--- src/rtl/alu_param_pipe.sv ---
// Parameterised ALU with split-operand capture FSM, wait timeout and a
// fixed-latency multiply path. All outputs are registered and qualified by OUT_VALID.
module alu_param_pipe #(
    parameter int DATA_WIDTH     = 8,
    parameter int CMD_WIDTH      = 4,
    parameter int TIMEOUT_CYCLES = 16,
    parameter int MUL_LATENCY    = 3
) (
    input  logic                      CLK,
    input  logic                      RST,
    input  logic                      CE,
    input  logic                      MODE,
    input  logic                      CIN,
    input  logic [CMD_WIDTH-1:0]      CMD,
    input  logic [1:0]                INP_VALID,
    input  logic [DATA_WIDTH-1:0]     OPA,
    input  logic [DATA_WIDTH-1:0]     OPB,
    output logic [2*DATA_WIDTH-1:0]   RES,
    output logic                      COUT,
    output logic                      OFLOW,
    output logic                      G,
    output logic                      E,
    output logic                      L,
    output logic                      ERR,
    output logic                      OUT_VALID,
    output logic                      BUSY
);
    localparam int W   = DATA_WIDTH;
    localparam int SHW = $clog2(DATA_WIDTH);
    localparam int TW  = $clog2(TIMEOUT_CYCLES + 1);
    localparam int MW  = (MUL_LATENCY > 1) ? $clog2(MUL_LATENCY) : 1;
    localparam logic [TW-1:0] TO_LAST = TW'(TIMEOUT_CYCLES - 1);
    localparam logic [MW-1:0] ML_LAST = MW'(MUL_LATENCY - 1);

    typedef enum logic [2:0] {IDLE, WAIT_A, WAIT_B, EXEC, MUL} state_t;

    state_t          state_reg;
    logic [TW-1:0]   wait_cnt_reg;
    logic [MW-1:0]   mul_cnt_reg;
    logic [W-1:0]    opa_reg;
    logic [W-1:0]    opb_reg;
    logic [CMD_WIDTH-1:0] cmd_reg;
    logic            mode_reg;
    logic            cin_reg;

    logic [31:0]     cmd_i;
    logic            in_mul;
    logic            arrive;
    logic [W:0]      sum_w;
    logic [W-1:0]    logic_w;
    logic [2*W-1:0]  rot_dbl;
    logic [W:0]      mul_x;
    logic [W:0]      mul_y;
    logic [2*W-1:0]  mul_p;
    logic            add_op;
    logic            sub_op;
    logic [2*W-1:0]  alu_res;
    logic            alu_cout, alu_oflow, alu_g, alu_e, alu_l, alu_err;

    assign cmd_i  = 32'(cmd_reg);
    assign in_mul = MODE && ((32'(CMD) == 32'd9) || (32'(CMD) == 32'd10));
    assign arrive = (state_reg == WAIT_A) ? INP_VALID[0] : INP_VALID[1];

    // One shared multiplier; intermediates are W+1 bits, only the low 2W bits are kept.
    always_comb begin
        if (cmd_i == 32'd10) begin
            mul_x = {opa_reg, 1'b0};
            mul_y = {1'b0, opb_reg};
        end else begin
            mul_x = {1'b0, opa_reg} + (W+1)'(1);
            mul_y = {1'b0, opb_reg} + (W+1)'(1);
        end
        mul_p = {{(W-1){1'b0}}, mul_x} * {{(W-1){1'b0}}, mul_y};
    end

    always_comb begin
        alu_res   = '0;
        alu_cout  = 1'b0;
        alu_oflow = 1'b0;
        alu_g     = 1'b0;
        alu_e     = 1'b0;
        alu_l     = 1'b0;
        alu_err   = 1'b0;
        sum_w     = '0;
        logic_w   = '0;
        rot_dbl   = '0;
        add_op    = 1'b0;
        sub_op    = 1'b0;
        if (mode_reg) begin
            case (cmd_i)
                32'd0: begin sum_w = {1'b0, opa_reg} + {1'b0, opb_reg}; add_op = 1'b1; end
                32'd1: begin sum_w = {1'b0, opa_reg} - {1'b0, opb_reg}; sub_op = 1'b1; end
                32'd2: begin
                    sum_w  = {1'b0, opa_reg} + {1'b0, opb_reg} + {{W{1'b0}}, cin_reg};
                    add_op = 1'b1;
                end
                32'd3: begin
                    sum_w  = {1'b0, opa_reg} - {1'b0, opb_reg} - {{W{1'b0}}, cin_reg};
                    sub_op = 1'b1;
                end
                32'd4: begin sum_w = {1'b0, opa_reg} + (W+1)'(1); add_op = 1'b1; end
                32'd5: begin sum_w = {1'b0, opa_reg} - (W+1)'(1); sub_op = 1'b1; end
                32'd6: begin sum_w = {1'b0, opb_reg} + (W+1)'(1); add_op = 1'b1; end
                32'd7: begin sum_w = {1'b0, opb_reg} - (W+1)'(1); sub_op = 1'b1; end
                32'd8: begin
                    alu_g = (opa_reg > opb_reg);
                    alu_e = (opa_reg == opb_reg);
                    alu_l = (opa_reg < opb_reg);
                end
                32'd9, 32'd10: alu_res = mul_p;
                default: alu_err = 1'b1;
            endcase
            // Bit W of a W+1-bit difference is the borrow.
            if (add_op) begin
                alu_res  = {{(W-1){1'b0}}, sum_w};
                alu_cout = sum_w[W];
            end
            if (sub_op) begin
                alu_res   = {{W{1'b0}}, sum_w[W-1:0]};
                alu_oflow = sum_w[W];
            end
        end else begin
            case (cmd_i)
                32'd0:  logic_w = opa_reg & opb_reg;
                32'd1:  logic_w = ~(opa_reg & opb_reg);
                32'd2:  logic_w = opa_reg | opb_reg;
                32'd3:  logic_w = ~(opa_reg | opb_reg);
                32'd4:  logic_w = opa_reg ^ opb_reg;
                32'd5:  logic_w = ~(opa_reg ^ opb_reg);
                32'd6:  logic_w = ~opa_reg;
                32'd7:  logic_w = ~opb_reg;
                32'd8:  logic_w = opa_reg >> 1;
                32'd9:  logic_w = opa_reg << 1;
                32'd10: logic_w = opb_reg >> 1;
                32'd11: logic_w = opb_reg << 1;
                32'd12: begin
                    rot_dbl = {opa_reg, opa_reg} << opb_reg[SHW-1:0];
                    logic_w = rot_dbl[2*W-1:W];
                    alu_err = |opb_reg[W-1:SHW];
                end
                32'd13: begin
                    rot_dbl = {opa_reg, opa_reg} >> opb_reg[SHW-1:0];
                    logic_w = rot_dbl[W-1:0];
                    alu_err = |opb_reg[W-1:SHW];
                end
                default: alu_err = 1'b1;
            endcase
            alu_res = {{W{1'b0}}, logic_w};
        end
    end

    always_ff @(posedge CLK) begin
        if (RST) begin
            state_reg    <= IDLE;
            wait_cnt_reg <= '0;
            mul_cnt_reg  <= '0;
            opa_reg      <= '0;
            opb_reg      <= '0;
            cmd_reg      <= '0;
            mode_reg     <= 1'b0;
            cin_reg      <= 1'b0;
            RES <= '0; COUT <= 1'b0; OFLOW <= 1'b0; G <= 1'b0; E <= 1'b0; L <= 1'b0;
            ERR <= 1'b0; OUT_VALID <= 1'b0; BUSY <= 1'b0;
        end else if (CE) begin
            RES <= '0; COUT <= 1'b0; OFLOW <= 1'b0; G <= 1'b0; E <= 1'b0; L <= 1'b0;
            ERR <= 1'b0; OUT_VALID <= 1'b0;
            case (state_reg)
                IDLE: begin
                    if (INP_VALID[0]) opa_reg <= OPA;
                    if (INP_VALID[1]) opb_reg <= OPB;
                    wait_cnt_reg <= '0;
                    case (INP_VALID)
                        2'b11: begin
                            cmd_reg     <= CMD;
                            mode_reg    <= MODE;
                            cin_reg     <= CIN;
                            mul_cnt_reg <= '0;
                            BUSY        <= in_mul;
                            state_reg   <= in_mul ? MUL : EXEC;
                        end
                        2'b01:   state_reg <= WAIT_B;
                        2'b10:   state_reg <= WAIT_A;
                        default: state_reg <= IDLE;
                    endcase
                end
                WAIT_A, WAIT_B: begin
                    if (arrive) begin
                        if (state_reg == WAIT_A) opa_reg <= OPA;
                        else                     opb_reg <= OPB;
                        cmd_reg      <= CMD;
                        mode_reg     <= MODE;
                        cin_reg      <= CIN;
                        wait_cnt_reg <= '0;
                        mul_cnt_reg  <= '0;
                        BUSY         <= in_mul;
                        state_reg    <= in_mul ? MUL : EXEC;
                    end else if (wait_cnt_reg == TO_LAST) begin
                        OUT_VALID    <= 1'b1;
                        ERR          <= 1'b1;
                        opa_reg      <= '0;
                        opb_reg      <= '0;
                        wait_cnt_reg <= '0;
                        state_reg    <= IDLE;
                    end else begin
                        wait_cnt_reg <= wait_cnt_reg + 1'b1;
                    end
                end
                EXEC: begin
                    RES <= alu_res; COUT <= alu_cout; OFLOW <= alu_oflow;
                    G <= alu_g; E <= alu_e; L <= alu_l; ERR <= alu_err;
                    OUT_VALID <= 1'b1;
                    state_reg <= IDLE;
                end
                MUL: begin
                    if (mul_cnt_reg == ML_LAST) begin
                        RES       <= alu_res;
                        ERR       <= alu_err;
                        OUT_VALID <= 1'b1;
                        BUSY      <= 1'b0;
                        state_reg <= IDLE;
                    end else begin
                        mul_cnt_reg <= mul_cnt_reg + 1'b1;
                    end
                end
                default: state_reg <= IDLE;
            endcase
        end
    end

endmodule
--- config.mk ---
export PLATFORM = asap7
export DESIGN_NAME = alu_param_pipe
export DESIGN_NICKNAME = d
export VERILOG_FILES = /design/src/rtl/alu_param_pipe.sv
export SDC_FILE = /design/constraint.sdc
export NUM_CORES = 1
export LEC_CHECK = 0
export BUFFER_PORTS_ARGS = -buffer_cell BUFx4_ASAP7_75t_R
export CAP_MARGIN = 0
export CORE_MARGIN = 2.5
export CORE_UTILIZATION = 35
export CORNER = TC
export DETAILED_ROUTE_END_ITERATION = 6
export SLEW_MARGIN = 5
export SYNTH_ARGS = -nofsm -noshare
export SYNTH_HDL_FRONTEND = slang
export SYNTH_SLANG_ARGS = --single-unit
export TNS_END_PERCENT = 30
--- constraint.sdc ---
# times in ps, capacitances in fF
create_clock -name CLK -period 1305 [get_ports CLK]
set_clock_uncertainty 5 [all_clocks]
set_input_delay 326.25 -clock CLK [delete_from_list [all_inputs] [get_ports CLK]]
set_output_delay 326.25 -clock CLK [all_outputs]
set_load 1 [all_outputs]
==> results of run 1 <==
[kinds of logic after synthesis]
group,Yosys count,synth area share
and+or+nand+nor,431,0.293
AOI/OAI and AO/OA,321,0.284
buffers and inverters,225,0.0983
xor gates and xnor gates,92,0.110
adders and majority gates,71,0.0937
DFF,56,0.121
[cell usage in the layout, fill, tap and decap left out, types with 3 or more instances in the layout]
cell type and instances:
OA22x2 12, NAND3x1 5, AOI22x1 3, AOI221x1 4, AOI211x1 8, MAJx2 26
AO221x1 10, OAI22x1 16, OR2x2 49, DFFHQNx1 56, NOR2x1 71, FAx1 45
AO22x1 4, OA21x2 76, AOI21x1 23, OR3x1 58, OAI21x1 26, XNOR2x2 71
NAND2x1 80, OA222x2 9, OR5x1 9, AND2x2 50, OA211x2 50, INVx1 126
AND5x1 4, BUFx4 55, XOR2x2 18, AO32x1 12, AND3x1 54, AND4x1 26
BUFx3 10, INVx3 5, AO21x1 57, OA31x2 6, XNOR2x1 3, OR4x1 18
[synthesized netlist by cell type (10+ instances only)]
cell type,count
AND2x2,50
AND3x1,54
AND4x1,26
AO21x1,57
AO221x1,10
AO32x1,12
AOI21x1,23
BUFx2,83
DFFHQNx1,56
FAx1,45
INVx1,126
MAJx2,26
NAND2x1,80
NOR2x1,71
OA211x2,50
OA21x2,76
OA22x2,12
OAI21x1,26
OAI22x1,16
OR2x2,49
OR3x1,58
OR4x1,18
XNOR2x2,71
XOR2x2,18
[final timing paths]
kind,from,endpoint,cells past startpoint
setup / recovery,cmd_reg[0]$_SDFFE_PP0P_,RES[15]$_SDFFE_PP0P_,23
hold / removal,OUT_VALID$_SDFFE_PP0P_,OUT_VALID$_SDFFE_PP0P_,1
setup reg to reg,cmd_reg[0]$_SDFFE_PP0P_,RES[15]$_SDFFE_PP0P_,23
hold reg to reg,OUT_VALID$_SDFFE_PP0P_,OUT_VALID$_SDFFE_PP0P_,1
[area by class of cell]
cell class                 instances  share of cell area
multi-input combinational        915               0.760
sequential                        56               0.118
timing repair buffer              60              0.0433
inverter                         132              0.0429
tap                              142              0.0300
clock buffer                       6             0.00422
clock inverter                     2             0.00137
[layer usage]
metal  vias up  GRT usage  routed length, um
M1        4000          -                  -
M2        6087      0.168               1420
M3         714      0.130               1660
M4          68     0.0207                397
M5           6     0.0108                 72
M6           0          0                  3
M7           -          0                  0
[metrics by stage]
step / cell area (sq um) / setup WS, ps / total power, mW
floorplan: 135 / 409 / 0.182
global placement: 137 / 293 / 0.196
detailed placement: 137 / 277 / 0.196
CTS: 138 / 275 / 0.221
global route: 138 / 225 / 0.229
finish: 138 / 257 / 0.222
[power groups by stage]
stage               registers, mW  clock network (mW)  logic (mW)
floorplan                  0.0582                   0       0.124
global placement           0.0656                   0       0.130
detailed placement         0.0657                   0       0.131
CTS                        0.0634              0.0268       0.131
global route               0.0639              0.0282       0.137
finish                     0.0635              0.0262       0.132
[worst register-to-register path: cells and delay by family (launching register included)]
family	cells	stage delay, ps
adders and majority gates	8	331
and+or+nand+nor	7	321
DFF	1	113
buffers and inverters	3	97
AOI/OAI and AO/OA	3	93
xor gates and xnor gates	2	88
==> results.ini, run 1 <==
[layout]
final_util=0.368
drive_gt1_frac=0.386
multiInputGateArea_sq_um=105
diodes=0
syn_to_final_growth_pct=2.67
largest_reg_flops=16
seq_area_sq_um=16.3
n_fill_cell=1851
fin_cells=1313
final_nets=1242

[cts]
cts_made_buffers=5
cts_buffer_depth=2
cts_max_level=2
post-cts-setup-buffers=0
clock_latency_ps=65
clk_pin_slew_ps=33
hold_buffers=0
clockRootBuffer=BUFx4
ctsResizeCount=0
cts.sinks=56
cts_tree=done

[floorplan]
io_pins=51
fp-row-count=71
chipWidth_um=24.6
initial_core_util=0.359
die_h_um=24.6
die-area_sq_um=605
core_sq_um=375

[routing]
ant_nets=0
wl_per_cell_um=2.71
viasPerCell=8.28
routed_wl_mm=3.56
drc=0
first_iter_violations=257
vias=10900
drtPass1Iterations=4

[setup_path]
cp_top_family=adder cells
arrival_ps=1107
crit_path_max_incr_delay_ps=113
critPathKind=flip-flop to flip-flop
worst-r2r-setup-slack_ps=257
critPathLaunchType=flip-flop
crit_required_ps=1364
worstSetupEndpointType=flip-flop
path_max_fanout=33
critPathBufInv=3
cp_slowest_cell=DFFHQNx1
worstPathCellList=INVx2 -> OR4x2 -> NAND2x1 -> OAI21x1 -> AND2x2 -> FAx1 -> XNOR2x2 -> XOR2x2 -> FAx1 -> INVx1 -> AND4x1 -> INVx1 -> FAx1 -> FAx1 -> MAJx2 -> MAJx2 -> MAJx2 -> MAJx2 -> OA21x2 -> OR3x1 -> OA22x2 -> AND3x1 -> OR3x2

[synthesis]
yosysSeqAreaShare=0.121
synth_flop_cell=DFFHQNx1
synth-warning-count=1
synth.top_cell.area_share=0.121
synthArstFlopShare=0
netlist_area_sq_um=135
synth_cell_types=47
ys_ff_latch=56
syn_avg_cell_area_sq_um=0.112
syn_inst=1196
synth_largest_area_cell=DFFHQNx1
synth.area.top_cells=DFFHQNx1 12%, XNOR2x2 8.5%, FAx1 6.8%
syn_nets=1268

[timing]
slew_viol_final=0
hold_violations=0
finalSetupTns_ps=0
maxSlewHeadroom=0.324
setup_violations=0
rsz0062_at_grt=no
tightest_slew_ps=216
max_freq_mhz=954
period_share=0.803
hold_slack_ps=54.6
timing.final.crit_period_ps=1048

[global_route]
grt_max_degree=39
grtUsageTotal=0.0682
grt_pass1_vias=9293
grt_pass1_wl_mm=5.35
grt-ovfl-total=0

[power_and_ir_drop]
p_int_mw=0.125
leakage_nw=137
pwr-share-seq=0.286
comb_power_share=0.596
switchingPower_mw=0.0975
sw_frac_of_total=0.439
ir_drop_uv=521
p_clk_frac=0.118
powerDensity_nw_per_um2=1610

[status]
status=complete, no violations

[place]
io_buffers=50
hpwlAfterDp_mm=2.77
dp_cells=1305
place.gp.congestion=0.644

[flow_run]
cap_violations=0

[worst_hold_path]
hp-class=flip-flop to flip-flop

Power figures use the tool's default switching activity.
==> run 2, diff against run 1 <==
clock period = 976 ps   (was 1305 ps; I/O delays follow)
==> run 2 against run 1 <==
Against the previous run: final area grew 1.4%; critical endpoint unchanged; fmax is 13% higher; non-clock buffer count increased by 22; first-iteration DRC count is 7.4% lower; clock-buffer cell count unchanged; worst hold slack got worse by 0.55 ps.
==> results.ini, run 2 (synthesized netlist as in run 1, its figures left out) <==
[cts]
ctsResizeCount=0
cts.sinks=56
cts_tree=done
cts_max_level=2
clk_pin_slew_ps=33
cts_made_buffers=5
hold_buffers=0
post-cts-setup-buffers=0
clockRootBuffer=BUFx4
cts_buffer_depth=2
clock_latency_ps=65

[power_and_ir_drop]
switchingPower_mw=0.132
powerDensity_nw_per_um2=2150
comb_power_share=0.619
p_clk_frac=0.118
leakage_nw=141
ir_drop_uv=612
p_int_mw=0.169
pwr-share-seq=0.263
power_mw=0.301
sw_frac_of_total=0.439

[layout]
diodes=0
syn_to_final_growth_pct=4.10
largest_reg_flops=16
finalInstanceArea_sq_um=140
n_fill_cell=1864
drive_gt1_frac=0.397
final_cell_mix=126 x INVx1, 80 x NAND2x1, 76 x OA21x2
final_nets=1264
final_common_cell=INVx1

[global_route]
grt_pass1_wl_mm=5.57
grt_pass1_vias=9588
gr-usage-m2=0.175
grt_use_m3=0.135
use_m4=0.0226
grt-busiest-layer=M2
grt_max_degree=39
grt-ovfl-total=0
grtUsageTotal=0.0711

[worst_hold_path]
min_to=ERR$_SDFFE_PP0P_
hp-class=flip-flop to flip-flop
hold_start=ERR$_SDFFE_PP0P_
min_path_cells=1

[routing]
vias=11200
viasPerCell=8.38
ant_nets=0
routed_wl_mm=3.71
drc=0
first_iter_violations=238
wl_per_cell_um=2.78
drtPass1Iterations=6

[setup_path]
crit_path_max_incr_delay_ps=87
r2r_start=cmd_reg[3]$_SDFFE_PP0P_
critPathKind=flip-flop to flip-flop
r2r.worst_path.cells=20
crit_required_ps=1034
path_max_fanout=16
worstSetupEndpointType=flip-flop
critPathLaunch=cmd_reg[3]$_SDFFE_PP0P_
critPathLaunchType=flip-flop
crit_top_cell=FAx1
worstPathCellList=INVx3 -> AND4x1 -> BUFx3 -> XNOR2x2 -> OR2x2 -> FAx1 -> FAx1 -> XOR2x2 -> FAx1 -> FAx1 -> FAx1 -> MAJx2 -> MAJx2 -> MAJx2 -> MAJx2 -> OA21x2 -> OR3x1 -> OA22x2 -> AND3x1 -> OR3x2
worst-r2r-setup-slack_ps=50
arrival_ps=984
cp_slowest_cell=DFFHQNx1
r2r_end=RES[15]$_SDFFE_PP0P_

[timing]
setup_violations=0
slew_viol_final=0
tightest_slew_ps=204
maxSlewHeadroom=0.363
timing.final.crit_period_ps=926
setup_slack_ps=50.5
period_share=0.948
hold_violations=0
max_freq_mhz=1080
rsz0062_at_grt=no
finalSetupTns_ps=0

[flow_run]
cap_violations=0

[place]
pre_cts_slack_ps=53.2
place.gp.congestion=0.626
dpl-instance-area_sq_um=139
io_buffers=50
hpwlAfterDp_mm=2.94

[floorplan]
chipWidth_um=24.6
fp-row-count=71
core_sq_um=375
io_pins=51
die_h_um=24.6
initial_core_util=0.359
die-area_sq_um=605

[status]
status=complete, no violations

run 2: cell types whose count changed in the layout (fill, tap and decap cells not counted), sizes merged:
cell  previous run  this run
BUF             66        88
run 2: worst max path at each step:
| stage | end | slack (ps) | cells past startpoint |
|---|---|---|---|
| 2_1_floorplan | RES[15]$_SDFFE_PP0P_ | 80 | 23 |
| 3_3_place_gp | RES[15]$_SDFFE_PP0P_ | 70 | 20 |
| 3_5_place_dp | RES[15]$_SDFFE_PP0P_ | 53 | 20 |
| 4_1_cts | RES[15]$_SDFFE_PP0P_ | 50 | 20 |
| 5_1_grt | RES[15]$_SDFFE_PP0P_ | 15 | 20 |
| 6_report | RES[15]$_SDFFE_PP0P_ | 50 | 20 |
run 2: power groups by stage:
stage                     Sequential [mW]  Combinational, mW  Clock, mW
final                              0.0791              0.186     0.0356
after global routing               0.0794              0.193     0.0385
after CTS                          0.0790              0.184     0.0365
after floorplan                    0.0779              0.165          0
after detailed placement           0.0821              0.184          0
after global placement             0.0820              0.184          0
run 2: cell type report:
class	instances	area, sq um	share of cell area
Multi-Input combinational cell	915	105	0.750
Sequential cell	56	16.3	0.117
Timing Repair Buffer	82	7.90	0.0564
Inverter	132	5.92	0.0423
Tap cell	142	4.14	0.0296
Clock buffer	6	0.583	0.00417
Clock inverter	2	0.190	0.00135
run 2: per-layer routing:
layer  up-vias  wire length, um
M1        4046                -
M2        6210             1440
M3         843             1730
M4          83              453
M5           2               85
M6           0                0
M7           -                0
run 2: critical path: cells and delay by family (launching register included):
family          cells  cell delay (ps)
simple gates        5              163
fa+ha+maj           9              434
xor+xnor            2               95
buf+inv             2               78
flops               1               87
compound gates      2               57
run 2: per-stage QoR:
step | util | hold WS, ps | cells
4_1_cts | 0.374 | 55.1 | 1335
6_report | 0.374 | 54.0 | 1335
3_3_place_gp | 0.372 | 55.0 | 1327
5_1_grt | 0.374 | 56.1 | 1335
2_1_floorplan | - | 52.7 | 1196
3_5_place_dp | 0.372 | 55.1 | 1327
==> run 3, diff against run 2 <==
CORE_UTILIZATION = 55   (was 35)
PLACE_DENSITY = 0.75   (was unset)
==> run 3 against run 2 <==
Against the previous run: worst hold slack improved by 2.3 ps; global-route usage is 2.1 points higher; final area down 0.70%; sequential cell count stayed put; combinational power barely moved; critical path depth is the same; sequential share of layout area up 0.082 points; via count shrank 3.0%; critical path type unchanged.
==> results.ini, run 3 (synthesized netlist as in run 1, its figures left out) <==
[cts]
cts_made_buffers=5
clock_latency_ps=64
clockRootBuffer=BUFx4
ctsResizeCount=0
cts_buffer_depth=2
cts.sinks=56
clk_pin_slew_ps=34
cts_tree=done
hold_buffers=0
post-cts-setup-buffers=0
cts_max_level=2

[setup_path]
cp_top_family=adder cells
critPathLaunch=cmd_reg[2]$_SDFFE_PP0P_
crit_required_ps=1034
path_max_fanout=17
cp_slowest_cell=FAx1
worstSetupEndpointType=flip-flop
critPathLaunchType=flip-flop
crit_path_max_incr_delay_ps=79
critPathKind=flip-flop to flip-flop
r2r_start=cmd_reg[2]$_SDFFE_PP0P_
crit_top_cell=FAx1
worstPathCellList=INVx2 -> OR4x2 -> AO21x1 -> NAND2x1 -> OR2x2 -> FAx1 -> FAx1 -> XOR2x2 -> FAx1 -> FAx1 -> FAx1 -> MAJx2 -> MAJx2 -> MAJx2 -> MAJx2 -> OA21x2 -> OR3x1 -> OA22x2 -> AND3x1 -> OR3x2
arrival_ps=970
critPathBufInv=1

[floorplan]
fp-row-count=57
die-area_sq_um=426
core_sq_um=239
initial_core_util=0.562
io_pins=51
die_h_um=20.6
chipWidth_um=20.6

[timing]
period_share=0.935
max_freq_mhz=1100
tightest_slew_ps=201
hold_violations=0
finalSetupTns_ps=0
timing.final.crit_period_ps=912
setup_violations=0
slew_viol_final=0
rsz0062_at_grt=no
maxSlewHeadroom=0.371

[place]
hpwlAfterDp_mm=2.68
place.gp.congestion=0.652
io_buffers=50

[flow_run]
cap_violations=0

[layout]
largest_reg_flops=16
drive_gt1_frac=0.395
multiInputGateArea_sq_um=105
diodes=0
final_nets=1259
syn_to_final_growth_pct=3.37
n_fill_cell=1364
seq_area_sq_um=16.3
final_cell_mix=126 x INVx1, 80 x NAND2x1, 76 x OA21x2
final_common_cell=INVx1

[routing]
ant_nets=0
routed_wl_mm=3.39
vias=10800
viasPerCell=8.33
wl_per_cell_um=2.60
drtPass1Iterations=4
drc=0
first_iter_violations=284

[worst_hold_path]
hold_start=OUT_VALID$_SDFFE_PP0P_
hp-class=flip-flop to flip-flop

[global_route]
grt-ovfl-total=0
grt_pass1_vias=9712
grt_pass1_wl_mm=5.17
grt_max_degree=39
grtUsageTotal=0.0920

[power_and_ir_drop]
leakage_nw=141
ir_drop_uv=1090
powerDensity_nw_per_um2=2180
power_mw=0.303

[status]
status=complete, no violations

run 3: cell types whose count changed in the layout (fill, tap and decap cells not counted), sizes merged:
cell / before / now
BUF: 88 / 83
run 3: power by group:
part / total, mW / switching (mW) / internal (mW)
clock network: 0.0399 / 0.0248 / 0.0151
registers: 0.0790 / 0.00644 / 0.0725
logic: 0.184 / 0.100 / 0.0841
run 3: metrics by stage:
step / hold slack, ps / area [sq um] / std cells / util / worst slack, ps
floorplan: 52.7 / 135 / 1196 / - / 79.7
global placement: 56.3 / 138 / 1294 / 0.577 / 84.8
detailed placement: 55.5 / 138 / 1294 / 0.577 / 74.1
CTS: 55.8 / 139 / 1302 / 0.581 / 69.2
global route: 56.9 / 139 / 1302 / 0.581 / 33.6
finish: 56.3 / 139 / 1302 / 0.581 / 63.8
run 3: worst paths after layout:
check	to	slack (ps)	cells past startpoint
setup / recovery	RES[15]$_SDFFE_PP0P_	64	20
hold / removal	OUT_VALID$_SDFFE_PP0P_	56	1
setup reg to reg	RES[15]$_SDFFE_PP0P_	64	20
hold reg to reg	OUT_VALID$_SDFFE_PP0P_	56	1
run 3: metal layers:
layer	vias to the layer above	wire length (um)	GRT usage
M2	5800	1160	0.214
M1	4035	-	-
M7	-	1	0.00105
M4	114	492	0.0284
M5	6	103	0.0173
M3	888	1630	0.184
M6	2	1	0
run 3: final cells by class:
cell class / count / share of cell area
clock buffer: 6 / 0.00514
clock inverter: 2 / 0.00157
inverter: 132 / 0.0426
multi-input combinational: 915 / 0.755
sequential: 56 / 0.117
tap: 114 / 0.0239
timing repair buffer: 77 / 0.0545
run 3: worst reg2reg max path, stage delays in order, from the launching register on:
cell and delay, ps:
DFFHQNx1 64, INVx2 27, OR4x2 80, AO21x1 48, NAND2x1 39, OR2x2 34
FAx1 56, FAx1 79, XOR2x2 49, FAx1 65, FAx1 55, FAx1 40
MAJx2 41, MAJx2 31, MAJx2 30, MAJx2 32, OA21x2 29, OR3x1 30
OA22x2 28, AND3x1 17, OR3x2 33
